This design was run with modified .lib files in place of the original ASAP7 PDK's. Gate delays, capacitances and power were changed (see the excerpt below), so these are not the results of the original ASAP7. The PDK's .lef, .gds and wire RC files are unchanged.

===== src/rtl/dcache_pkg.sv =====
// dcache_pkg: shared constants and enums for the direct-mapped write-back
// data cache. Geometry is fixed here and used by every cache file.
package dcache_pkg;

    localparam int NUM_LINES      = 8;
    localparam int WORDS_PER_LINE = 4;
    localparam int IDX_W          = $clog2(NUM_LINES);
    localparam int OFF_W          = 2;
    localparam int TAG_W          = 30 - IDX_W - OFF_W;
    localparam int LINE_W         = 32 * WORDS_PER_LINE;

    typedef enum logic [1:0] {
        COMPARE   = 2'd0,
        WRITEBACK = 2'd1,
        ALLOCATE  = 2'd2
    } state_t;

    // Line array write-port modes
    typedef enum logic [1:0] {
        WR_NONE  = 2'd0,
        WR_WORD  = 2'd1,   // merge one word, mark dirty
        WR_FILL  = 2'd2,   // load whole line + tag, valid=1, dirty=0
        WR_CLEAN = 2'd3    // clear dirty after a writeback
    } wr_mode_t;

endpackage


===== src/rtl/dcache_line_array.sv =====
// dcache_line_array: tag/valid/dirty/data storage for the cache.
// Ports:
//   clk, rst             clock, async active-high reset (valid/dirty only)
//   rd_idx               combinational read index
//   rd_valid/rd_dirty    status of the indexed line
//   rd_tag/rd_line       tag and 128-bit data of the indexed line
//   wr_mode              write-port operation (none/word/fill/clean)
//   wr_idx/wr_off        line index and word offset for the write port
//   wr_word              word merged in WR_WORD mode
//   wr_tag/wr_line       tag and line loaded in WR_FILL mode
module dcache_line_array
    import dcache_pkg::*;
(
    input  logic              clk,
    input  logic              rst,
    input  logic [IDX_W-1:0]  rd_idx,
    output logic              rd_valid,
    output logic              rd_dirty,
    output logic [TAG_W-1:0]  rd_tag,
    output logic [LINE_W-1:0] rd_line,
    input  wr_mode_t          wr_mode,
    input  logic [IDX_W-1:0]  wr_idx,
    input  logic [OFF_W-1:0]  wr_off,
    input  logic [31:0]       wr_word,
    input  logic [TAG_W-1:0]  wr_tag,
    input  logic [LINE_W-1:0] wr_line
);

    logic [NUM_LINES-1:0] valid_q;
    logic [NUM_LINES-1:0] dirty_q;
    logic [TAG_W-1:0]     tag_q  [NUM_LINES];
    logic [LINE_W-1:0]    data_q [NUM_LINES];

    assign rd_valid = valid_q[rd_idx];
    assign rd_dirty = dirty_q[rd_idx];
    assign rd_tag   = tag_q[rd_idx];
    assign rd_line  = data_q[rd_idx];

    always_ff @(posedge clk or posedge rst) begin
        if (rst) begin
            valid_q <= '0;
            dirty_q <= '0;
        end else begin
            case (wr_mode)
                WR_WORD:  dirty_q[wr_idx] <= 1'b1;
                WR_FILL: begin
                    valid_q[wr_idx] <= 1'b1;
                    dirty_q[wr_idx] <= 1'b0;
                end
                WR_CLEAN: dirty_q[wr_idx] <= 1'b0;
                default: ;
            endcase
        end
    end

    // Tag and data are not reset; valid=0 masks their contents.
    always_ff @(posedge clk) begin
        case (wr_mode)
            WR_WORD: data_q[wr_idx][{wr_off, 5'd0} +: 32] <= wr_word;
            WR_FILL: begin
                data_q[wr_idx] <= wr_line;
                tag_q[wr_idx]  <= wr_tag;
            end
            default: ;
        endcase
    end

endmodule


===== src/rtl/dcache_dm_wb.sv =====
// dcache_dm_wb: direct-mapped, write-back, write-allocate data cache.
// Ports:
//   clk, proc_reset        clock, async active-high reset
//   proc_read/proc_write   core request (write wins if both set)
//   proc_addr/proc_wdata   30-bit word address, write word
//   proc_stall/proc_rdata  combinational stall and read word
//   mem_read/mem_write     registered refill / writeback requests
//   mem_addr/mem_wdata     block address and victim line (0 when idle)
//   mem_rdata/mem_ready    refill line and one-cycle completion pulse
//
// state     | meaning
// ----------+--------------------------------------------------------
// COMPARE   | lookup; hits complete with zero stall, misses leave
// WRITEBACK | dirty victim being written to memory
// ALLOCATE  | requested line being refilled from memory
module dcache_dm_wb
    import dcache_pkg::*;
(
    input  logic              clk,
    input  logic              proc_reset,
    input  logic              proc_read,
    input  logic              proc_write,
    input  logic [29:0]       proc_addr,
    input  logic [31:0]       proc_wdata,
    output logic              proc_stall,
    output logic [31:0]       proc_rdata,
    output logic              mem_read,
    output logic              mem_write,
    output logic [27:0]       mem_addr,
    output logic [LINE_W-1:0] mem_wdata,
    input  logic [LINE_W-1:0] mem_rdata,
    input  logic              mem_ready
);

    state_t            state;
    wr_mode_t          wr_mode;

    logic [OFF_W-1:0]  addr_off;
    logic [IDX_W-1:0]  addr_idx;
    logic [TAG_W-1:0]  addr_tag;
    logic              req;
    logic              hit;
    logic              line_valid;
    logic              line_dirty;
    logic [TAG_W-1:0]  line_tag;
    logic [LINE_W-1:0] line_data;
    logic [31:0]       line_word;

    assign addr_off  = proc_addr[OFF_W-1:0];
    assign addr_idx  = proc_addr[OFF_W +: IDX_W];
    assign addr_tag  = proc_addr[OFF_W+IDX_W +: TAG_W];
    assign req       = proc_read | proc_write;
    assign hit       = line_valid && (line_tag == addr_tag);
    assign line_word = line_data[{addr_off, 5'd0} +: 32];

    dcache_line_array u_lines (
        .clk      (clk),
        .rst      (proc_reset),
        .rd_idx   (addr_idx),
        .rd_valid (line_valid),
        .rd_dirty (line_dirty),
        .rd_tag   (line_tag),
        .rd_line  (line_data),
        .wr_mode  (wr_mode),
        .wr_idx   (addr_idx),
        .wr_off   (addr_off),
        .wr_word  (proc_wdata),
        .wr_tag   (addr_tag),
        .wr_line  (mem_rdata)
    );

    always_comb begin
        wr_mode = WR_NONE;
        case (state)
            COMPARE:   if (proc_write && hit) wr_mode = WR_WORD;
            WRITEBACK: if (mem_ready)         wr_mode = WR_CLEAN;
            ALLOCATE:  if (mem_ready)         wr_mode = WR_FILL;
            default:   wr_mode = WR_NONE;
        endcase
    end

    assign proc_stall = (state != COMPARE) || (req && !hit);

    // A simultaneous read+write is a write, so it returns no data.
    assign proc_rdata = (state == COMPARE && proc_read && !proc_write && hit)
                        ? line_word : 32'd0;

    // Memory-side outputs are loaded on the transition into each memory
    // state, so they stay stable for the whole request and drop with it.
    always_ff @(posedge clk or posedge proc_reset) begin
        if (proc_reset) begin
            state     <= COMPARE;
            mem_read  <= 1'b0;
            mem_write <= 1'b0;
            mem_addr  <= '0;
            mem_wdata <= '0;
        end else begin
            case (state)
                COMPARE: begin
                    if (req && !hit) begin
                        if (line_valid && line_dirty) begin
                            state     <= WRITEBACK;
                            mem_write <= 1'b1;
                            mem_addr  <= {line_tag, addr_idx};
                            mem_wdata <= line_data;
                        end else begin
                            state    <= ALLOCATE;
                            mem_read <= 1'b1;
                            mem_addr <= proc_addr[29:2];
                        end
                    end
                end
                WRITEBACK: begin
                    if (mem_ready) begin
                        state     <= ALLOCATE;
                        mem_write <= 1'b0;
                        mem_read  <= 1'b1;
                        mem_addr  <= proc_addr[29:2];
                        mem_wdata <= '0;
                    end
                end
                ALLOCATE: begin
                    if (mem_ready) begin
                        state    <= COMPARE;
                        mem_read <= 1'b0;
                        mem_addr <= '0;
                    end
                end
                default: begin
                    state     <= COMPARE;
                    mem_read  <= 1'b0;
                    mem_write <= 1'b0;
                    mem_addr  <= '0;
                    mem_wdata <= '0;
                end
            endcase
        end
    end

endmodule

===== config.mk =====
export PLATFORM = asap7
export DESIGN_NAME = dcache_dm_wb
export DESIGN_NICKNAME = d
export VERILOG_FILES = /design/src/rtl/dcache_pkg.sv /design/src/rtl/dcache_line_array.sv /design/src/rtl/dcache_dm_wb.sv
export SDC_FILE = /design/constraint.sdc
export NUM_CORES = 1
export LEC_CHECK = 0
export ABC_CLOCK_PERIOD_IN_PS = 435
export BUFFER_PORTS_ARGS = -buffer_cell BUFx2_ASAP7_75t_R
export CORE_MARGIN = 1
export CORE_UTILIZATION = 57
export CORNER = TC
export DETAILED_ROUTE_END_ITERATION = 12
export HOLD_SLACK_MARGIN = 8.0
export PLACE_DENSITY = 0.76
export SYNTH_ARGS = -nofsm -noshare
export SYNTH_HDL_FRONTEND = slang
export SYNTH_SLANG_ARGS = --single-unit
export TC_NLDM_LIB_FILES = /design/modified/asap7sc7p5t_AO_RVT_TT_nldm_211120.lib /design/modified/asap7sc7p5t_INVBUF_RVT_TT_nldm_220122.lib /design/modified/asap7sc7p5t_OA_RVT_TT_nldm_211120.lib /design/modified/asap7sc7p5t_SIMPLE_RVT_TT_nldm_211120.lib /design/modified/asap7sc7p5t_SEQ_RVT_TT_nldm_220123.lib

===== constraint.sdc =====
# times in ps, capacitances in fF
create_clock -name clk -period 435 [get_ports clk]
set_input_delay 87 -clock clk [delete_from_list [all_inputs] [get_ports clk]]
set_output_delay 87 -clock clk [all_outputs]
set_load 3 [all_outputs]

===== asap7_excerpts/config.mk =====
# From asap7/config.mk (excerpt)
# The design's config.mk overrides what is set with ?=.
export DONT_USE_CELLS          = *x1p*_ASAP7* *xp*_ASAP7*
export DONT_USE_CELLS          += SDF* ICG*
export MIN_ROUTING_LAYER       ?= M2
export MIN_CLK_ROUTING_LAYER   ?= M4
export MAX_ROUTING_LAYER       ?= M7

===== asap7_excerpts/tech.lef =====
# From asap7/lef/asap7_tech_1x_201209.lef (excerpt)
LAYER M1
  TYPE ROUTING ;
  DIRECTION VERTICAL ;
  PITCH 0.036 ;
  WIDTH 0.018 ;
END M1
LAYER M2
  TYPE ROUTING ;
  DIRECTION HORIZONTAL ;
  WIDTH 0.018 ;
  PITCH 0.045 0.036 ;
END M2
LAYER M3
  TYPE ROUTING ;
  DIRECTION VERTICAL ;
  PITCH 0.036 ;
  WIDTH 0.018 ;
END M3
LAYER M4
  TYPE ROUTING ;
  DIRECTION HORIZONTAL ;
  PITCH 0.048 ;
  WIDTH 0.024 ;
END M4
LAYER M5
  TYPE ROUTING ;
  DIRECTION VERTICAL ;
  PITCH 0.048 ;
  WIDTH 0.024 ;
END M5
LAYER M6
  TYPE ROUTING ;
  DIRECTION HORIZONTAL ;
  PITCH 0.064 ;
  WIDTH 0.032 ;
END M6
LAYER M7
  TYPE ROUTING ;
  DIRECTION VERTICAL ;
  PITCH 0.064 ;
  WIDTH 0.032 ;
  TYPE ROUTING ;
  DIRECTION VERTICAL ;
END M7
# From asap7/lef/asap7sc7p5t_28_R_1x_220121a.lef (excerpt)
SITE asap7sc7p5t
  CLASS CORE ;
  SIZE 0.054 BY 0.270 ;
END asap7sc7p5t

===== asap7_excerpts/setRC.tcl =====
# From asap7/setRC.tcl (excerpt)
# kohm/um and fF/um, for estimates until the routed wires are extracted.
set_layer_rc -layer M2 -resistance 4.62311E-02 -capacitance 1.84542E-01
set_layer_rc -layer M3 -resistance 3.63251E-02 -capacitance 1.53955E-01
set_layer_rc -layer M4 -resistance 2.03083E-02 -capacitance 1.89434E-01
set_layer_rc -layer M5 -resistance 1.93005E-02 -capacitance 1.71593E-01
set_layer_rc -layer M6 -resistance 1.18619E-02 -capacitance 1.76146E-01
set_layer_rc -layer M7 -resistance 1.25311E-02 -capacitance 1.47030E-01
set_wire_rc -signal -resistance 3.23151E-02 -capacitance 1.73323E-01
set_wire_rc -clock -resistance 5.13971E-02 -capacitance 1.44549E-01

===== asap7_excerpts/modified/cells.lib =====
/* modified .lib: these are not the original PDK's values */
/* Excerpt of the modified library that the flow read. Cells: for some kinds of gate, the type with
   the most instances after synthesis of run 1. Some cells of the worst setup path after layout of
   run 1 are included. Delay tables are given for some arcs of that path, cut to the rows and
   columns near its slews and loads. Of an arc's conditions, only those that set its delay on the
   path are kept. Further tables are examples, with their first few index points only. All files
   have the units and conditions of the first. Other cells, attributes and tables are omitted. */
/* /design/modified/asap7sc7p5t_AO_RVT_TT_nldm_211120.lib (modified) */
library (asap7sc7p5t_AO_RVT_TT_nldm_211120) {
  delay_model : table_lookup;
  capacitive_load_unit (1,ff);
  leakage_power_unit : "1pW";
  time_unit : "1ps";
  voltage_unit : "1V";
  nom_voltage : 0.7;
  lu_table_template (delay_template_7x7_x1) {
    variable_1 : input_net_transition;
    variable_2 : total_output_net_capacitance;
  }
  power_lut_template (power_template_7x7_x1) {
    variable_1 : input_transition_time;
    variable_2 : total_output_net_capacitance;
  }
  cell (AO221x1_ASAP7_75t_R) {
    area : 0.1458;
    leakage_power () {
      value : 100.981;
    }
    pin (Y) {
      direction : output;
      function : "(A1 * A2) + (B1 * B2) + (C)";
      internal_power () {
        related_pin : "C";
        when : "(!A1 * !A2 * !B1 * !B2)";
        rise_power (power_template_7x7_x1) {
          index_1 ("5, 10, 20");
          index_2 ("0.72, 1.44");
          values ( \
            "0.113878, 0.118457", \
            "0.111142, 0.115524", \
            "0.10582, 0.108931" \
          );
        }
      }
    }
    pin (A1) {
      direction : input;
      capacitance : 0.622921;
    }
    pin (A2) {
      direction : input;
      capacitance : 0.57764;
    }
    pin (B1) {
      direction : input;
      capacitance : 0.683544;
    }
    pin (B2) {
      direction : input;
      capacitance : 0.640139;
    }
    pin (C) {
      direction : input;
      capacitance : 0.635789;
    }
  }
  cell (AOI211x1_ASAP7_75t_R) {
    area : 0.17496;
    pin (Y) {
      direction : output;
      function : "(!A1 * !B * !C) + (!A2 * !B * !C)";
      timing () {
        related_pin : "B";
        timing_sense : negative_unate;
        timing_type : combinational;
        when : "(!A1 * A2 * !C)";
        cell_rise (delay_template_7x7_x1) {
          index_1 ("5, 10");
          index_2 ("1.44, 2.88, 5.76");
          values ( \
            "18.5736, 27.6283, 45.6363", \
            "19.952, 29.0481, 47.0897" \
          );
        }
      }
    }
    pin (A1) {
      direction : input;
      capacitance : 1.08418;
    }
    pin (A2) {
      direction : input;
      capacitance : 1.19468;
    }
    pin (B) {
      direction : input;
      capacitance : 1.16249;
    }
    pin (C) {
      direction : input;
      capacitance : 1.27273;
    }
  }
}
/* /design/modified/asap7sc7p5t_INVBUF_RVT_TT_nldm_220122.lib (modified) */
library (asap7sc7p5t_INVBUF_RVT_TT_nldm_211120) {
  lu_table_template (delay_template_7x7_x1) {
    variable_1 : input_net_transition;
    variable_2 : total_output_net_capacitance;
  }
  cell (BUFx2_ASAP7_75t_R) {
    area : 0.0729;
    leakage_power () {
      value : 88.6769;
    }
    pin (Y) {
      direction : output;
      function : "A";
    }
    pin (A) {
      direction : input;
      capacitance : 0.523593;
    }
  }
  cell (BUFx3_ASAP7_75t_R) {
    area : 0.08748;
    pin (Y) {
      direction : output;
      function : "A";
      timing () {
        related_pin : "A";
        timing_sense : positive_unate;
        timing_type : combinational;
        cell_fall (delay_template_7x7_x1) {
          index_1 ("10, 20, 40, 80, 160");
          index_2 ("2.88, 5.76, 11.52");
          values ( \
            "15.0135, 17.7562, 22.6272", \
            "17.6926, 20.4201, 25.1676", \
            "22.307, 25.1251, 30.0142", \
            "28.6945, 31.677, 36.7333", \
            "37.503, 40.7328, 45.9844" \
          );
        }
      }
    }
    pin (A) {
      direction : input;
      capacitance : 0.616998;
    }
  }
  cell (INVx1_ASAP7_75t_R) {
    area : 0.04374;
    leakage_power () {
      value : 41.4386;
    }
    pin (Y) {
      direction : output;
      function : "!A";
    }
    pin (A) {
      direction : input;
      capacitance : 0.626127;
    }
  }
  cell (INVx6_ASAP7_75t_R) {
    area : 0.11664;
    pin (Y) {
      direction : output;
      function : "!A";
      timing () {
        related_pin : "A";
        timing_sense : negative_unate;
        timing_type : combinational;
        cell_fall (delay_template_7x7_x1) {
          index_1 ("5, 10, 20");
          index_2 ("5.76, 11.52");
          values ( \
            "5.48113, 8.13671", \
            "6.93862, 9.51052", \
            "9.02426, 12.3878" \
          );
        }
      }
    }
    pin (A) {
      direction : input;
      capacitance : 3.51726;
    }
  }
}
/* /design/modified/asap7sc7p5t_OA_RVT_TT_nldm_211120.lib (modified) */
library (asap7sc7p5t_OA_RVT_TT_nldm_211120) {
  lu_table_template (delay_template_7x7_x1) {
    variable_1 : input_net_transition;
    variable_2 : total_output_net_capacitance;
  }
  power_lut_template (power_template_7x7_x1) {
    variable_1 : input_transition_time;
    variable_2 : total_output_net_capacitance;
  }
  cell (OA211x2_ASAP7_75t_R) {
    area : 0.11664;
    leakage_power () {
      value : 172.706;
    }
    pin (Y) {
      direction : output;
      function : "(A1 * B * C) + (A2 * B * C)";
      internal_power () {
        related_pin : "C";
        when : "(!A1 * A2 * B)";
        rise_power (power_template_7x7_x1) {
          index_1 ("5, 10");
          index_2 ("1.44, 2.88");
          values ( \
            "0.173328, 0.179022", \
            "0.171513, 0.177335" \
          );
        }
      }
    }
    pin (A1) {
      direction : input;
      capacitance : 0.512497;
    }
    pin (A2) {
      direction : input;
      capacitance : 0.542753;
    }
    pin (B) {
      direction : input;
      capacitance : 0.413503;
    }
    pin (C) {
      direction : input;
      capacitance : 0.424677;
    }
  }
  cell (OA21x2_ASAP7_75t_R) {
    area : 0.10206;
    pin (Y) {
      direction : output;
      function : "(A1 * B) + (A2 * B)";
      timing () {
        related_pin : "A1";
        timing_sense : positive_unate;
        timing_type : combinational;
        cell_rise (delay_template_7x7_x1) {
          index_1 ("40, 80, 160");
          index_2 ("1.44, 2.88");
          values ( \
            "23.2513, 25.9877", \
            "28.9279, 31.7379", \
            "36.6393, 39.5945" \
          );
        }
      }
    }
    pin (A1) {
      direction : input;
      capacitance : 0.582418;
    }
    pin (A2) {
      direction : input;
      capacitance : 0.614136;
    }
    pin (B) {
      direction : input;
      capacitance : 0.601287;
    }
  }
}
/* /design/modified/asap7sc7p5t_SIMPLE_RVT_TT_nldm_211120.lib (modified) */
library (asap7sc7p5t_SIMPLE_RVT_TT_nldm_211120) {
  lu_table_template (delay_template_7x7_x1) {
    variable_1 : input_net_transition;
    variable_2 : total_output_net_capacitance;
  }
  cell (AND2x2_ASAP7_75t_R) {
    area : 0.08748;
    pin (Y) {
      direction : output;
      function : "(A * B)";
      timing () {
        related_pin : "B";
        timing_sense : positive_unate;
        timing_type : combinational;
        cell_fall (delay_template_7x7_x1) {
          index_1 ("5, 10, 20, 40");
          index_2 ("1.44, 2.88");
          values ( \
            "11.9748, 13.9243", \
            "13.0397, 15", \
            "15.3547, 17.3023", \
            "19.4245, 21.4397" \
          );
        }
      }
    }
    pin (A) {
      direction : input;
      capacitance : 0.497826;
    }
    pin (B) {
      direction : input;
      capacitance : 0.542112;
    }
  }
  cell (AND3x1_ASAP7_75t_R) {
    area : 0.08748;
    leakage_power () {
      value : 58.4408;
    }
    pin (Y) {
      direction : output;
      function : "(A * B * C)";
    }
    pin (A) {
      direction : input;
      capacitance : 0.607448;
    }
    pin (B) {
      direction : input;
      capacitance : 0.569605;
    }
    pin (C) {
      direction : input;
      capacitance : 0.568859;
    }
  }
  cell (NAND2x1_ASAP7_75t_R) {
    area : 0.08748;
    leakage_power () {
      value : 95.7973;
    }
    pin (Y) {
      direction : output;
      function : "(!A) + (!B)";
      timing () {
        related_pin : "A";
        timing_sense : negative_unate;
        timing_type : combinational;
        cell_rise (delay_template_7x7_x1) {
          index_1 ("5, 10");
          index_2 ("0.72, 1.44, 2.88");
          values ( \
            "8.09414, 10.4062, 14.9158", \
            "9.43215, 11.8201, 16.3146" \
          );
        }
      }
    }
    pin (A) {
      direction : input;
      capacitance : 0.950576;
    }
    pin (B) {
      direction : input;
      capacitance : 0.950718;
    }
  }
  cell (NOR2x1_ASAP7_75t_R) {
    area : 0.08748;
    leakage_power () {
      value : 46.7758;
    }
    pin (Y) {
      direction : output;
      function : "(!A * !B)";
      timing () {
        related_pin : "A";
        timing_sense : negative_unate;
        timing_type : combinational;
        cell_rise (delay_template_7x7_x1) {
          index_1 ("5, 10");
          index_2 ("0.72, 1.44, 2.88");
          values ( \
            "5.88756, 7.66735, 11.1736", \
            "6.84139, 8.63524, 12.1597" \
          );
        }
      }
    }
    pin (A) {
      direction : input;
      capacitance : 1.14155;
    }
    pin (B) {
      direction : input;
      capacitance : 1.15959;
    }
  }
  cell (OR3x1_ASAP7_75t_R) {
    area : 0.08748;
    leakage_power () {
      value : 77.0535;
    }
    pin (Y) {
      direction : output;
      function : "(A) + (B) + (C)";
      timing () {
        related_pin : "A";
        timing_sense : positive_unate;
        timing_type : combinational;
        cell_fall (delay_template_7x7_x1) {
          index_1 ("10, 20, 40");
          index_2 ("1.44, 2.88, 5.76");
          values ( \
            "17.3173, 20.6923, 26.5643", \
            "18.9485, 22.3193, 28.1955", \
            "22.1138, 25.5211, 31.3815" \
          );
        }
      }
    }
    pin (A) {
      direction : input;
      capacitance : 0.763047;
    }
    pin (B) {
      direction : input;
      capacitance : 0.71345;
    }
    pin (C) {
      direction : input;
      capacitance : 0.713819;
    }
  }
  cell (TIEHIx1_ASAP7_75t_R) {
    area : 0.04374;
    leakage_power () {
      value : 0.508563;
    }
    pin (H) {
      direction : output;
      function : "1";
    }
  }
  cell (XOR2x2_ASAP7_75t_R) {
    area : 0.16038;
    leakage_power () {
      value : 169.899;
    }
    pin (Y) {
      direction : output;
      function : "(A * !B) + (!A * B)";
      timing () {
        related_pin : "A";
        timing_sense : positive_unate;
        timing_type : combinational;
        when : "!B";
        cell_rise (delay_template_7x7_x1) {
          index_1 ("5, 10, 20");
          index_2 ("1.44, 2.88");
          values ( \
            "13.8864, 16.2415", \
            "14.6136, 16.967", \
            "15.962, 18.3044" \
          );
        }
      }
    }
    pin (A) {
      direction : input;
      capacitance : 0.948462;
    }
    pin (B) {
      direction : input;
      capacitance : 1.00119;
    }
  }
}
/* /design/modified/asap7sc7p5t_SEQ_RVT_TT_nldm_220123.lib (modified) */
library (asap7sc7p5t_SEQ_RVT_TT_nldm_220123) {
  lu_table_template (delay_template_7x7) {
    variable_1 : input_net_transition;
    variable_2 : total_output_net_capacitance;
  }
  power_lut_template (passive_power_template_7x1) {
    variable_1 : input_transition_time;
  }
  cell (DFFHQNx1_ASAP7_75t_R) {
    area : 0.2916;
    leakage_power () {
      value : 174.6;
    }
    pin (QN) {
      direction : output;
      function : "IQN";
      timing () {
        related_pin : "CLK";
        timing_sense : non_unate;
        timing_type : rising_edge;
        cell_rise (delay_template_7x7) {
          index_1 ("5, 10");
          index_2 ("0.72, 1.44, 2.88");
          values ( \
            "38.915, 42.9596, 49.5468", \
            "40.3474, 44.3965, 50.9851" \
          );
        }
      }
    }
    pin (CLK) {
      direction : input;
      capacitance : 0.41302;
      internal_power () {
        when : "(!D * !QN)";
        fall_power (passive_power_template_7x1) {
          index_1 ("5, 10, 20");
          values ( \
            "0.80911, 0.804271, 0.795953" \
          );
        }
      }
    }
    pin (D) {
      direction : input;
      capacitance : 0.486175;
    }
    ff (IQN,IQNN) {
      clocked_on : "CLK";
      next_state : "!D";
    }
  }
}

The following results are with the modified .lib, not the original.
* Cells and area after synthesis of run 1, for the excerpt's cell types
** Instances and area
- INVx1 :: number 1268, total area 55.462 um^2
- DFFHQNx1 :: number 1224, total area 356.918 um^2
- AND3x1 :: number 1197, total area 104.714 um^2
- NAND2x1 :: number 1141, total area 99.815 um^2
- BUFx2 :: number 1117, total area 81.429 um^2
- OA211x2 :: number 1077, total area 125.621 um^2
- OR3x1 :: number 1060, total area 92.729 um^2
- AO221x1 :: number 1026, total area 149.591 um^2
- NOR2x1 :: number 172, total area 15.047 um^2
- AND2x2 :: number 123, total area 10.760 um^2
- OA21x2 :: number 72, total area 7.348 um^2
- BUFx3 :: number 57, total area 4.986 um^2
- AOI211x1 :: number 41, total area 7.173 um^2
- XOR2x2 :: number 9, total area 1.443 um^2
- TIEHIx1 :: number 1, total area 0.044 um^2
- types not in the excerpt (25) :: number 1722, total area 258.780 um^2
- total :: number 11307, total area 1371.861 um^2

* Slew, load and delay along the final worst setup path of run 1
Loads are pin plus wire capacitance. Wire resistance can move a delay away from a plain table lookup.
** Start of the path
- Path kind :: input to output
- Arrival at the input port :: 87.0 ps
** Arc by arc
- BUFx12f :: timing arc A to Y, edges rise to rise, wire delay to the input 0.3 ps, input transition 0.9 ps, output load 18.53 fF, cell delay 12.4 ps, output arrival 99.7 ps
- INVx6 :: timing arc A to Y, edges rise to fall, wire delay to the input 3.2 ps, input transition 18.4 ps, output load 6.67 fF, cell delay 9.0 ps, output arrival 111.9 ps
- BUFx6f :: timing arc A to Y, edges fall to fall, wire delay to the input 0.3 ps, input transition 10.5 ps, output load 16.26 fF, cell delay 16.4 ps, output arrival 128.6 ps
- BUFx3 :: timing arc A to Y, edges fall to fall, wire delay to the input 6.3 ps, input transition 27.0 ps, output load 6.21 fF, cell delay 21.5 ps, output arrival 156.4 ps
- OR3x1 :: timing arc A to Y, edges fall to fall, wire delay to the input 1.8 ps, input transition 15.9 ps, output load 3.65 fF, cell delay 22.9 ps, output arrival 181.1 ps
- BUFx6f :: timing arc A to Y, edges fall to fall, wire delay to the input 0.7 ps, input transition 19.0 ps, output load 19.87 fF, cell delay 16.5 ps, output arrival 198.3 ps
- BUFx3 :: timing arc A to Y, edges fall to fall, wire delay to the input 16.4 ps, input transition 54.5 ps, output load 5.22 fF, cell delay 26.6 ps, output arrival 241.3 ps
- BUFx6f :: timing arc A to Y, edges fall to fall, wire delay to the input 0.3 ps, input transition 13.7 ps, output load 9.15 fF, cell delay 16.3 ps, output arrival 257.9 ps
- BUFx3 :: timing arc A to Y, edges fall to fall, wire delay to the input 1.9 ps, input transition 13.6 ps, output load 5.60 fF, cell delay 18.3 ps, output arrival 278.1 ps
- OA22x2 :: timing arc A2 to Y, edges fall to fall, wire delay to the input 0.3 ps, input transition 13.2 ps, output load 1.39 fF, cell delay 19.9 ps, output arrival 298.2 ps
- AND4x1 :: timing arc B to Y, edges fall to fall, wire delay to the input 0.2 ps, input transition 8.9 ps, output load 3.07 fF, cell delay 15.0 ps, output arrival 313.4 ps
- AND2x2 :: timing arc B to Y, edges fall to fall, wire delay to the input 0.7 ps, input transition 16.2 ps, output load 1.35 fF, cell delay 14.3 ps, output arrival 328.5 ps
- AOI211x1 :: timing arc B to Y, edges fall to rise, wire delay to the input 0.2 ps, input transition 6.9 ps, output load 3.42 fF, cell delay 31.0 ps, output arrival 359.7 ps
- OA21x2 :: timing arc A1 to Y, edges rise to rise, wire delay to the input 1.4 ps, input transition 68.4 ps, output load 1.48 fF, cell delay 27.3 ps, output arrival 388.4 ps
- BUFx6f :: timing arc A to Y, edges rise to rise, wire delay to the input 0.2 ps, input transition 10.2 ps, output load 3.83 fF, cell delay 12.3 ps, output arrival 400.9 ps
** At the end point
- Arrival :: 401.8 ps
- Data required time :: 348.0 ps
- Slack :: -53.8 ps

The following results are with the modified .lib, not the original.
==> results.cfg, run 1 <==
[logic_synthesis]
yosys_most_used_dff = DFFHQNx1_ASAP7_75t_R
synth_comb_area_leader = compound AO/OA/AOI/OAI gates
synth_async_sr_flop_share = 0.126
synth_seq_cells = 1400
synth-compound-area-share = 0.326
number_of_standard_cells_after_synthesis = 11300
post_synth_main_area_contributors = DFFHQNx1_ASAP7_75t_R, AO221x1_ASAP7_75t_R, OA211x2_ASAP7_75t_R, AND3x1_ASAP7_75t_R, NAND2x1_ASAP7_75t_R
yosys.area_share.adder = 0
synth.distinct_cells = 40
yosysWarnings = 1
yosysSeqAreaShare = 0.309
synth-simple-area-share = 0.250
yosys.area_share.xor_xnor = 0.00175
yosys.area.top_type = DFFHQNx1_ASAP7_75t_R
yosysTopAreaCellShare = 0.260
syn_area_per_cell_um2 = 0.121
synthesis.area_mm2 = 0.00137

[cells_and_area]
drive_gt1_frac = 0.287
antenna_cells = 0
finish.cell_count_without_fillers = 12200
final_util = 0.618
final_nets = 11900
area_delta_synth_final_pct = 7.92

[sta]
final_max_slew_viol_count = 36
post-route-period-util = 1.12
maximum_frequency_from_static_timing_analysis_mhz = 2050
finalHoldViolations = 0
timing_worst_slew_pin_value_ps = 327
timing.final.setup_violations = 33
whs_ps = 32.6
fin_crit_ps = 489
setup_slack_ps = -53.8
slew-limit-headroom = -0.0222
clock_skew_ps = 9.66
grt_setup_unrepaired = true

[power]
power.density_cell_area_mw_per_mm2 = 11800
sw_frac_of_total = 0.289
seq_power_share = 0.385
power.net_switching_mw = 5.04
clockPowerShare = 0.249
p_int_mw = 12.4
power.share.combinational = 0.365
ir_worst_vdd_uv = 11800
p_leak_nw = 1150

[die]
fp.coreArea_mm2 = 0.00240
io-pin-count = 386
die_area_mm2 = 0.00261
fp.dieH_um = 51.1
placement_rows = 181
initial_utilization = 0.573
die_x_um = 51.1

[drt]
routed-wl-m3_mm = 21.5
remaining_drc_errors = 0
via_count = 125000
detailedRoute.firstPassIterationCount = 8
wirelength_m2_mm = 12.7
route.antenna.remaining_nets = 0
vias_per_std_cell = 10.2
wl_m4_mm = 9.69
initial_drc_count = 4957
wire_length_per_cell_um = 3.84
finalWirelength_mm = 47.0

[critical_path]
critical_path.endpoint_type = primary output
worstPathArrival_ps = 402
path_max_fanout = 17
required_ps = 348
crit_type = in -> out
reg2reg_setup_slack_ps = 7
timing.critical_path.from_type = input pin

[placed_design]
hpwlAfterDp_mm = 31.7
dp_cells = 12100
dp_slack_ps = -55.4
weighted_congestion_reported_at_the_end_of_routability_driven_placement = 0.658
io_buffer_count = 385

[run]
timing.max_cap.violations = 0

[global_route]
grt_max_degree = 163
grt_pass1_wl_mm = 66.0
grt_util_all_layers = 0.204
grt_pass1_vias = 105000
gr-total-overflow = 0

[clock_network]
worst_setup_hold_path_clk_slew_ps = 12
clock-sinks = 1400
cts_buffers = 80
cts-root-to-sink-buffers = 3
htreeDepth = 3
cts_tree = built
worstSkewPairLatency_ps = 76
cts_root_buffer = BUFx16f_ASAP7_75t_R
holdBufCountCts = 0

[run_status]
failing_checks = slew limit, setup timing
outcome = finished with violations

[hold_path]
holdCritPathClass = in -> async
power groups by stage:
| stage | Combinational [mW] | Sequential (mW) | Clock, mW |
|---|---|---|---|
| detailed placement | 6.15 | 6.87 | 0 |
| global placement | 6.06 | 6.86 | 0 |
| floorplan | 5.21 | 6.82 | 0 |
| CTS | 6.20 | 6.74 | 4.32 |
| finish | 6.38 | 6.74 | 4.36 |
| global route | 6.51 | 6.75 | 4.44 |
kinds of logic (layout without fill, tap and decap cells):
kind of cell / Yosys count / count (layout)
compound gates: 3499 / 3499
flops: 1400 / 1400
simple gates: 3886 / 3886
xor+xnor: 15 / 15
buf+inv: 2506 / 2810
other cells: 1 / 176
metal layers:
layer,global-route usage,part of all wire,vias to the layer above
M7,0.00473,0.0029,-
M6,0.00267,0.0034,28
M5,0.0743,0.061,118
M4,0.101,0.21,1828
M3,0.393,0.46,14600
M2,0.435,0.27,66000
M1,-,-,42100
layout make-up:
| cell class | count | area (um2) |
|---|---|---|
| tie cells | 176 | 7.70 |
| multi-input cells | 7400 | 793 |
| fillers | 11800 | 916 |
| clock inverters | 43 | 5.41 |
| inverters | 1270 | 55.7 |
| repair buffers | 1390 | 144 |
| well taps | 453 | 13.2 |
| flip-flops and latches | 1400 | 424 |
| clock buffers | 107 | 38.1 |
placed cells by master (no fill, tap or decap), types with 14 or more instances in the layout:
master	count
INVx1_ASAP7_75t_R	1268
DFFHQNx1_ASAP7_75t_R	1224
AND3x1_ASAP7_75t_R	1197
NAND2x1_ASAP7_75t_R	1139
OA211x2_ASAP7_75t_R	1077
OR3x1_ASAP7_75t_R	1057
AO221x1_ASAP7_75t_R	1026
BUFx3_ASAP7_75t_R	617
OA22x2_ASAP7_75t_R	518
AO21x1_ASAP7_75t_R	427
BUFx6f_ASAP7_75t_R	387
BUFx2_ASAP7_75t_R	371
DFFASRHQNx1_ASAP7_75t_R	176
TIEHIx1_ASAP7_75t_R	176
NOR2x1_ASAP7_75t_R	171
AOI21x1_ASAP7_75t_R	137
AND4x1_ASAP7_75t_R	136
OAI22x1_ASAP7_75t_R	131
AND2x2_ASAP7_75t_R	114
BUFx24_ASAP7_75t_R	76
OA21x2_ASAP7_75t_R	72
AOI211x1_ASAP7_75t_R	41
AO22x1_ASAP7_75t_R	29
OR2x2_ASAP7_75t_R	27
BUFx10_ASAP7_75t_R	23
OAI21x1_ASAP7_75t_R	17
BUFx16f_ASAP7_75t_R	15
INVx3_ASAP7_75t_R	14
state kept, by name, indices dropped and copies added (netlist names):
signal / flops
mem_read: 1
u_lines.valid_q: 8
u_lines.tag_q: 200
mem_wdata: 128
mem_addr: 28
state: 2
u_lines.dirty_q: 8
mem_write: 1
u_lines.data_q: 1024
Yosys cell counts, types with 123 or more instances:
| master | instances |
|---|---|
| DFFASRHQNx1_ASAP7_75t_R | 176 |
| AND4x1_ASAP7_75t_R | 136 |
| BUFx2_ASAP7_75t_R | 1117 |
| AND3x1_ASAP7_75t_R | 1197 |
| AND2x2_ASAP7_75t_R | 123 |
| OR3x1_ASAP7_75t_R | 1060 |
| OA22x2_ASAP7_75t_R | 518 |
| INVx1_ASAP7_75t_R | 1268 |
| OA211x2_ASAP7_75t_R | 1077 |
| AO21x1_ASAP7_75t_R | 429 |
| NOR2x1_ASAP7_75t_R | 172 |
| DFFHQNx1_ASAP7_75t_R | 1224 |
| AO221x1_ASAP7_75t_R | 1026 |
| OAI22x1_ASAP7_75t_R | 131 |
| NAND2x1_ASAP7_75t_R | 1141 |
| AOI21x1_ASAP7_75t_R | 137 |
worst max-delay path: stages:
cell and delay [ps]:
BUFx12f_ASAP7_75t_R 12, INVx6_ASAP7_75t_R 9, BUFx6f_ASAP7_75t_R 16, BUFx3_ASAP7_75t_R 22, OR3x1_ASAP7_75t_R 23, BUFx6f_ASAP7_75t_R 16, BUFx3_ASAP7_75t_R 27, BUFx6f_ASAP7_75t_R 16
BUFx3_ASAP7_75t_R 18, OA22x2_ASAP7_75t_R 20, AND4x1_ASAP7_75t_R 15, AND2x2_ASAP7_75t_R 14, AOI211x1_ASAP7_75t_R 31, OA21x2_ASAP7_75t_R 27, BUFx6f_ASAP7_75t_R 12
repair_timing:
action	in CTS	in global routing
pin swaps	9	11
setup buffers	7	11
resized for setup	60	9
gates cloned	1	0
setup endpoints to repair	33	33
per-stage QoR:
| stage | TNS (ps) | cell area, um2 | power [mW] |
|---|---|---|---|
| 3_5_place_dp | -45028 | 1430 | 13.0 |
| 6_report | -1479 | 1480 | 17.5 |
| 2_1_floorplan | -0.423 | 1380 | 12.0 |
| 4_1_cts | -1878 | 1480 | 17.3 |
| 3_3_place_gp | -39286 | 1430 | 12.9 |
| 5_1_grt | -1762 | 1480 | 17.7 |
final timing paths:
kind	startpoint	endpoint	cells past startpoint
worst min-delay path	proc_reset	mem_wdata[7]$_DFFE_PP0P_	2
min in group clk	mem_ready	state[1]$_DFFE_PP0P_	3
worst max-delay path	proc_addr[2]	proc_rdata[3]	15
worst max register to register	u_lines.tag_q[1][8]$_DFFE_PP_	u_lines.data_q[6][76]$_DFFE_PP_	15
worst min register to register	mem_wdata[44]$_DFFE_PP0P_	mem_wdata[44]$_DFFE_PP0P_	1
max in group asynchronous	proc_reset	mem_addr[12]$_DFFE_PP0P_	3
Power figures use the tool's default switching activity.
==> run 2, diff against run 1 <==
--- a/config.mk
+++ b/config.mk
@@ -19 +19,2 @@
 export TC_NLDM_LIB_FILES = /design/modified/asap7sc7p5t_AO_RVT_TT_nldm_211120.lib /design/modified/asap7sc7p5t_INVBUF_RVT_TT_nldm_220122.lib /design/modified/asap7sc7p5t_OA_RVT_TT_nldm_211120.lib /design/modified/asap7sc7p5t_SIMPLE_RVT_TT_nldm_211120.lib /design/modified/asap7sc7p5t_SEQ_RVT_TT_nldm_220123.lib
+export TNS_END_PERCENT = 5
--- a/constraint.sdc
+++ b/constraint.sdc
@@ -4,2 +4,2 @@
 set_output_delay 87 -clock clk [all_outputs]
-set_load 3 [all_outputs]
+set_load 1 [all_outputs]
The following results are with the modified .lib, not the original.
==> run 2 against run 1 <==
The flow finishes with violations (setup timing). Design area rose by 0.15%. Cell count rose by 0.43%. Global-route usage decreased by 0.079 points. Non-clock buffer count increased by 55. Setup slack got worse by 7.8 ps. Routed wire length down 0.29%. Die area unchanged. Via count increased by 0.61%. Register-to-register slack better by 15 ps. Count of clock-buffer cells in the layout decreased by 10. Total power down 0.70%. Critical path depth grew 1. Largest power group unchanged. Highest routed layer unchanged.
==> results.cfg, run 2 (synthesis results as in run 1) <==
[critical_path]
crit_type = in -> out
worstPathArrival_ps = 410
timing.critical_path.from_type = input pin
r2r_cells = 12
path_max_fanout = 21
critical_path.endpoint_type = primary output
reg2reg_setup_slack_ps = 23
rr_endpoint = u_lines.data_q[2][33]$_DFFE_PP_
crit-reg2reg-launch = u_lines.tag_q[7][8]$_DFFE_PP_
required_ps = 348

[hold_path]
holdCritPathClass = in -> async

[run]
timing.max_cap.violations = 0

[sta]
slew-limit-headroom = 0.281
finalHoldViolations = 0
final_max_slew_viol_count = 0
grt_setup_unrepaired = true
post-route-period-util = 1.14
clock_skew_ps = 14.1
timing.final.setup_violations = 33
setup_slack_ps = -61.5
setup_tns_ps = -1867
timing_worst_slew_pin_value_ps = 230
fin_crit_ps = 497
whs_ps = 22.0
maximum_frequency_from_static_timing_analysis_mhz = 2010

[die]
initial_utilization = 0.573
placement_rows = 181
die_x_um = 51.1
die_area_mm2 = 0.00261
fp.dieH_um = 51.1
fp.coreArea_mm2 = 0.00240
io-pin-count = 386

[drt]
detailedRoute.firstPassIterationCount = 6
route.antenna.remaining_nets = 0
remaining_drc_errors = 0
vias_per_std_cell = 10.2
wire_length_per_cell_um = 3.81
finalWirelength_mm = 46.9
via_count = 125000
initial_drc_count = 4814

[clock_network]
cts_tree = built
worst_setup_hold_path_clk_slew_ps = 12
htreeDepth = 3
cts-root-to-sink-buffers = 3
cts_root_buffer = BUFx16f_ASAP7_75t_R
clock-sinks = 1400
worstSkewPairLatency_ps = 82
cts_buffers = 79
holdBufCountCts = 0

[placed_design]
io_buffer_count = 385
hpwlAfterDp_mm = 31.7
weighted_congestion_reported_at_the_end_of_routability_driven_placement = 0.657

[global_route]
gr-total-overflow = 0
grt_max_degree = 170
grt_pass1_vias = 106000
grt_pass1_wl_mm = 65.9
grt_util_all_layers = 0.204

[cells_and_area]
reg.largest.list = u_lines.data_q: 1024 flops, u_lines.tag_q: 200 flops, mem_wdata: 128 flops
largest-register = u_lines.data_q
layout_common_cells = INVx1_ASAP7_75t_R, DFFHQNx1_ASAP7_75t_R, AND3x1_ASAP7_75t_R, NAND2x1_ASAP7_75t_R, OA211x2_ASAP7_75t_R
area_delta_synth_final_pct = 8.07
drive_gt1_frac = 0.291
largest_reg_flops = 1024
antenna_cells = 0
final_nets = 12000
fillers = 12000
layout.cells.most_common = INVx1_ASAP7_75t_R

[power]
power.density_cell_area_mw_per_mm2 = 11700
p_leak_nw = 1150
ir_worst_vdd_uv = 8530

[run_status]
outcome = finished with violations
failing_checks = setup timing
==> run 2: cell types whose count changed in the layout (fill, tap and decap cells not counted), moves of 4 or more <==
cell	delta
BUFx8_ASAP7_75t_R	+4
AND2x2_ASAP7_75t_R	+5
AND2x4_ASAP7_75t_R	-5
BUFx6f_ASAP7_75t_R	-19
BUFx2_ASAP7_75t_R	-6
BUFx10_ASAP7_75t_R	-7
INVx3_ASAP7_75t_R	+7
BUFx3_ASAP7_75t_R	+78
==> run 2: how the worst max path moves through the flow <==
stage                                       start             end  slack, ps  cells past startpoint
global placement                     proc_addr[2]   proc_rdata[0]        -47                     16
global route        u_lines.tag_q[6][6]$_DFFE_PP_  proc_rdata[12]        -65                     13
CTS                 u_lines.tag_q[6][6]$_DFFE_PP_   proc_rdata[9]        -66                     13
finish                               proc_addr[2]  proc_rdata[30]        -62                     16
floorplan                            proc_addr[3]      proc_stall        0.5                     11
detailed placement                   proc_addr[2]   proc_rdata[8]        -49                     16
==> run 2: critical path, cell delays in order <==
cell	delay, ps
BUFx3_ASAP7_75t_R	16
BUFx6f_ASAP7_75t_R	19
BUFx6f_ASAP7_75t_R	19
BUFx6f_ASAP7_75t_R	16
AO21x1_ASAP7_75t_R	24
AO21x1_ASAP7_75t_R	29
NOR2x1_ASAP7_75t_R	10
XNOR2x2_ASAP7_75t_R	22
OR4x1_ASAP7_75t_R	23
OR3x1_ASAP7_75t_R	17
OR4x1_ASAP7_75t_R	25
NOR3x1_ASAP7_75t_R	11
BUFx6f_ASAP7_75t_R	14
BUFx12f_ASAP7_75t_R	21
OA21x2_ASAP7_75t_R	17
BUFx3_ASAP7_75t_R	12
==> run 2: layer usage <==
metal | GRT usage | wire length, um | vias to the layer above
M7 | 0.00228 | 60 | -
M6 | 0.00141 | 107 | 21
M4 | 0.0927 | 9700 | 1905
M1 | - | - | 42200
M3 | 0.396 | 21600 | 15200
M2 | 0.437 | 12600 | 66000
M5 | 0.0738 | 2860 | 88
==> run 2: timing repair <==
action / 4_1_cts / 5_1_grt
pin swaps: 0 / 2
setup buffers: 4 / 3
setup endpoints to repair: 33 / 33
gates resized for setup: 25 / 10
==> run 2: power breakdown <==
| group | internal [mW] | leakage, nW | total, mW | switching, mW |
|---|---|---|---|---|
| Clock | 2.85 | 42.8 | 4.29 | 1.44 |
| Combinational | 3.12 | 883 | 6.33 | 3.22 |
| Sequential | 6.36 | 225 | 6.73 | 0.372 |
==> run 2: layout make-up <==
class	instances	area, um2	area share
clock buffers	97	36.6	0.0247
clock inverters	51	6.74	0.00454
inverters	1270	55.7	0.0376
multi-input cells	7400	793	0.535
flip-flops and latches	1400	424	0.286
well taps	453	13.2	0.00891
tie cells	176	7.70	0.00519
repair buffers	1445	146	0.0988
==> run 2: through the flow <==
step | instance area, um2 | std cells | setup WS (ps) | util | power [mW]
global placement | 1440 | 12100 | -46.9 | 0.600 | 12.9
global route | 1480 | 12300 | -65.1 | 0.619 | 17.6
finish | 1480 | 12300 | -61.5 | 0.619 | 17.4
CTS | 1480 | 12300 | -65.7 | 0.618 | 17.2
detailed placement | 1440 | 12100 | -49.1 | 0.600 | 13.0
floorplan | 1380 | 11500 | 0.517 | - | 12.0
==> run 3, diff against run 2 <==
- CORE_UTILIZATION: 57 -> 56
- GPL_TIMING_DRIVEN: default -> 0
- SYNTH_HIERARCHICAL: default -> 1
- SYNTH_MINIMUM_KEEP_SIZE: default -> 0
The following results are with the modified .lib, not the original.
==> run 3 against run 2 <==
The run still ends with setup timing unresolved. Die area decreased by 26%. Combinational power increased by 34%. Design area decreased by 25%. Via count decreased by 35%. Critical endpoint is now proc_rdata[29]. Highest routed layer unchanged. Non-clock buffer count decreased by 257. First-iteration DRC count decreased by 54%. Total power increased by 35%. Core utilization increased by 1.4 points. Clock skew decreased by 4.0 ps.
==> results.cfg, run 3 <==
[run_status]
outcome = finished with violations
failing_checks = setup timing

[clock_network]
worstSkewPairLatency_ps = 82
cts_tree = built
worst_setup_hold_path_clk_slew_ps = 14
htreeDepth = 3
holdBufCountCts = 0
clock-sinks = 1400
cts_buffers = 74
cts_root_buffer = BUFx8_ASAP7_75t_R
cts-root-to-sink-buffers = 3

[logic_synthesis]
number_of_standard_cells_after_synthesis = 7574
synthesis.area_um2 = 988
yosysSeqAreaShare = 0.429
yosysWarnings = 33
post_synth_main_area_contributors = DFFHQNx1_ASAP7_75t_R, NAND2x1_ASAP7_75t_R, OA21x2_ASAP7_75t_R, DFFASRHQNx1_ASAP7_75t_R, OA211x2_ASAP7_75t_R
synth_common_cells = NAND2x1_ASAP7_75t_R, OA21x2_ASAP7_75t_R, DFFHQNx1_ASAP7_75t_R
synth_async_sr_flop_share = 0.126
syn_area_per_cell_um2 = 0.130
synth_seq_cells = 1400
yosys.area.top_type = DFFHQNx1_ASAP7_75t_R
yosys_most_used_dff = DFFHQNx1_ASAP7_75t_R
synth.distinct_cells = 40
yosysTopAreaCellShare = 0.361
most_instantiated_library_cell_after_synthesis = NAND2x1_ASAP7_75t_R

[sta]
setup_slack_ps = -90.5
clock_skew_ps = 10.1
post-route-period-util = 1.21
maximum_frequency_from_static_timing_analysis_mhz = 1900
timing_worst_slew_pin_value_ps = 191
finalHoldViolations = 0
timing.final.setup_violations = 1287
slew-limit-headroom = 0.404
final_max_slew_viol_count = 0
grt_setup_unrepaired = true
fin_crit_ps = 526

[die]
fp.coreArea_mm2 = 0.00176
placement_rows = 155
fp.dieH_um = 44.0
die_area_mm2 = 0.00194
initial_utilization = 0.562
die_x_um = 44.0
io-pin-count = 386

[run]
timing.max_cap.violations = 0

[power]
ir_worst_vdd_uv = 6580
p_leak_nw = 821
power.density_cell_area_mw_per_mm2 = 21000

[placed_design]
io_buffer_count = 385
weighted_congestion_reported_at_the_end_of_routability_driven_placement = 0.724
dp_cells = 8523
hpwlAfterDp_mm = 27.0

[critical_path]
reg2reg_setup_slack_ps = -69
timing.critical_path.from_type = input pin
r2r_cells = 21
crit_type = in -> out
worstPathArrival_ps = 439
rr_endpoint = u_lines/data_q[7][39]$_DFFE_PP_
crit-reg2reg-launch = u_lines/tag_q[1][19]$_DFFE_PP_
required_ps = 348
path_max_fanout = 10
crit_path_launch = proc_addr[4]
cp-endpoint = proc_rdata[29]
critical_path.endpoint_type = primary output

[global_route]
grt_pass1_vias = 65600
gr-total-overflow = 0
grt_max_degree = 68
grt_pass1_wl_mm = 49.4
grt_util_all_layers = 0.222

[cells_and_area]
multi_input_area_um2 = 479
layout_common_cells = NAND2x1_ASAP7_75t_R, OA21x2_ASAP7_75t_R, DFFHQNx1_ASAP7_75t_R, INVx1_ASAP7_75t_R, BUFx2_ASAP7_75t_R
largest-register = u_lines/data_q
area_delta_synth_final_pct = 12.4
antenna_cells = 0
layout.cells.most_common = NAND2x1_ASAP7_75t_R
largest_reg_flops = 1024
finish.cell_count_without_fillers = 8812
final_util = 0.632
reg.largest.list = u_lines/data_q: 1024 flops, u_lines/tag_q: 200 flops, mem_wdata: 128 flops
fillers = 8877
ff_latch_area_um2 = 424
final_nets = 8559
drive_gt1_frac = 0.435

[drt]
finalWirelength_mm = 37.7
remaining_drc_errors = 0
wire_length_per_cell_um = 4.28
detailedRoute.firstPassIterationCount = 5
vias_per_std_cell = 9.18
route.antenna.remaining_nets = 0
initial_drc_count = 2212
via_count = 80900

[hold_path]
holdCritPathClass = in -> async
run 3: cell types whose count changed after synthesis, moves of 142 or more:
cell,delta
OA21x2_ASAP7_75t_R,+1214
AND3x1_ASAP7_75t_R,-1162
AO221x1_ASAP7_75t_R,-1023
OR3x1_ASAP7_75t_R,-897
BUFx2_ASAP7_75t_R,-666
OA211x2_ASAP7_75t_R,-548
INVx1_ASAP7_75t_R,-546
OA22x2_ASAP7_75t_R,-514
NAND2x1_ASAP7_75t_R,+490
OAI21x1_ASAP7_75t_R,+142
run 3: repair_timing:
| item | 4_1_cts | 5_1_grt |
|---|---|---|
| pin swaps | 57 | 95 |
| endpoints found under the setup margin | 1287 | 1279 |
| gates resized for setup | 490 | 298 |
| cloned | 32 | 9 |
| setup buffers | 76 | 39 |
run 3: cells by family (layout without fill, tap and decap cells):
group           Yosys count  after routing  synth area share
compound gates         2627           2627             0.287
flops                  1400           1400             0.429
simple gates           2159           2159             0.192
buf+inv                1375           2051            0.0906
other cells               2            176         0.0000886
xor+xnor                 11             11           0.00179
run 3: routing by layer:
metal  GRT usage  vias up  routed length, um
M7       0.00153        -                 38
M6      0.000885       16                156
M5        0.0843      151               2420
M4         0.158     1387               8470
M3         0.400     9436              15900
M2         0.463    43300              10700
M1             -    26600                  -
run 3: critical path: stages:
cell and delay [ps]:
BUFx2_ASAP7_75t_R 17, INVx1_ASAP7_75t_R 11, BUFx2_ASAP7_75t_R 29, BUFx6f_ASAP7_75t_R 25
OR3x1_ASAP7_75t_R 20, OA21x2_ASAP7_75t_R 17, AO22x2_ASAP7_75t_R 31, AO221x1_ASAP7_75t_R 35
OR4x1_ASAP7_75t_R 23, OR4x2_ASAP7_75t_R 31, NOR2x2_ASAP7_75t_R 18, BUFx6f_ASAP7_75t_R 19
OA211x2_ASAP7_75t_R 27, BUFx3_ASAP7_75t_R 16
run 3: stage by stage:
step                instance area [um2]  total power [mW]  worst slack [ps]  hold WS (ps)  setup TNS (ps)
detailed placement                 1040              19.7              -182          44.7         -214078
finish                             1110              23.4             -90.5          25.0          -78741
CTS                                1100              23.0             -76.0          16.5          -46767
floorplan                           997              18.4             -56.7          43.2          -59183
global placement                   1040              19.6              -180          45.5         -227699
global route                       1110              23.7             -84.6          20.8          -66137
run 3: where the power goes:
part	leakage, nW	internal (mW)	switching [mW]	total (mW)
clock network	29.7	1.94	1.31	3.25
logic	557	5.07	3.42	8.49
registers	234	10.2	1.45	11.6
total	821	17.2	6.18	23.4
run 3: final cells by class:
| class | instances | share of cell area |
|---|---|---|
| Sequential cell | 1400 | 0.381 |
| Timing Repair Buffer | 541 | 0.0445 |
| Inverter | 727 | 0.0289 |
| Clock inverter | 33 | 0.00374 |
| Multi-Input combinational cell | 4797 | 0.432 |
| Clock buffer | 103 | 0.0241 |
| Tie cell | 176 | 0.00693 |
| Tap cell | 388 | 0.0102 |
| Buffer | 647 | 0.0685 |
run 3: worst min-delay path by stage:
stage                                   startpoint                        endpoint  slack (ps)  cells after the start
detailed placement  u_lines/valid_q[0]$_DFFE_PP0P_  u_lines/valid_q[0]$_DFFE_PP0P_          45                      1
global route                            proc_reset       mem_wdata[74]$_DFFE_PP0P_          21                      2
CTS                                     proc_reset       mem_wdata[74]$_DFFE_PP0P_          17                      2
finish                                  proc_reset       mem_wdata[74]$_DFFE_PP0P_          25                      2
global placement    u_lines/valid_q[0]$_DFFE_PP0P_  u_lines/valid_q[0]$_DFFE_PP0P_          46                      1
floorplan           u_lines/valid_q[0]$_DFFE_PP0P_  u_lines/valid_q[0]$_DFFE_PP0P_          43                      1
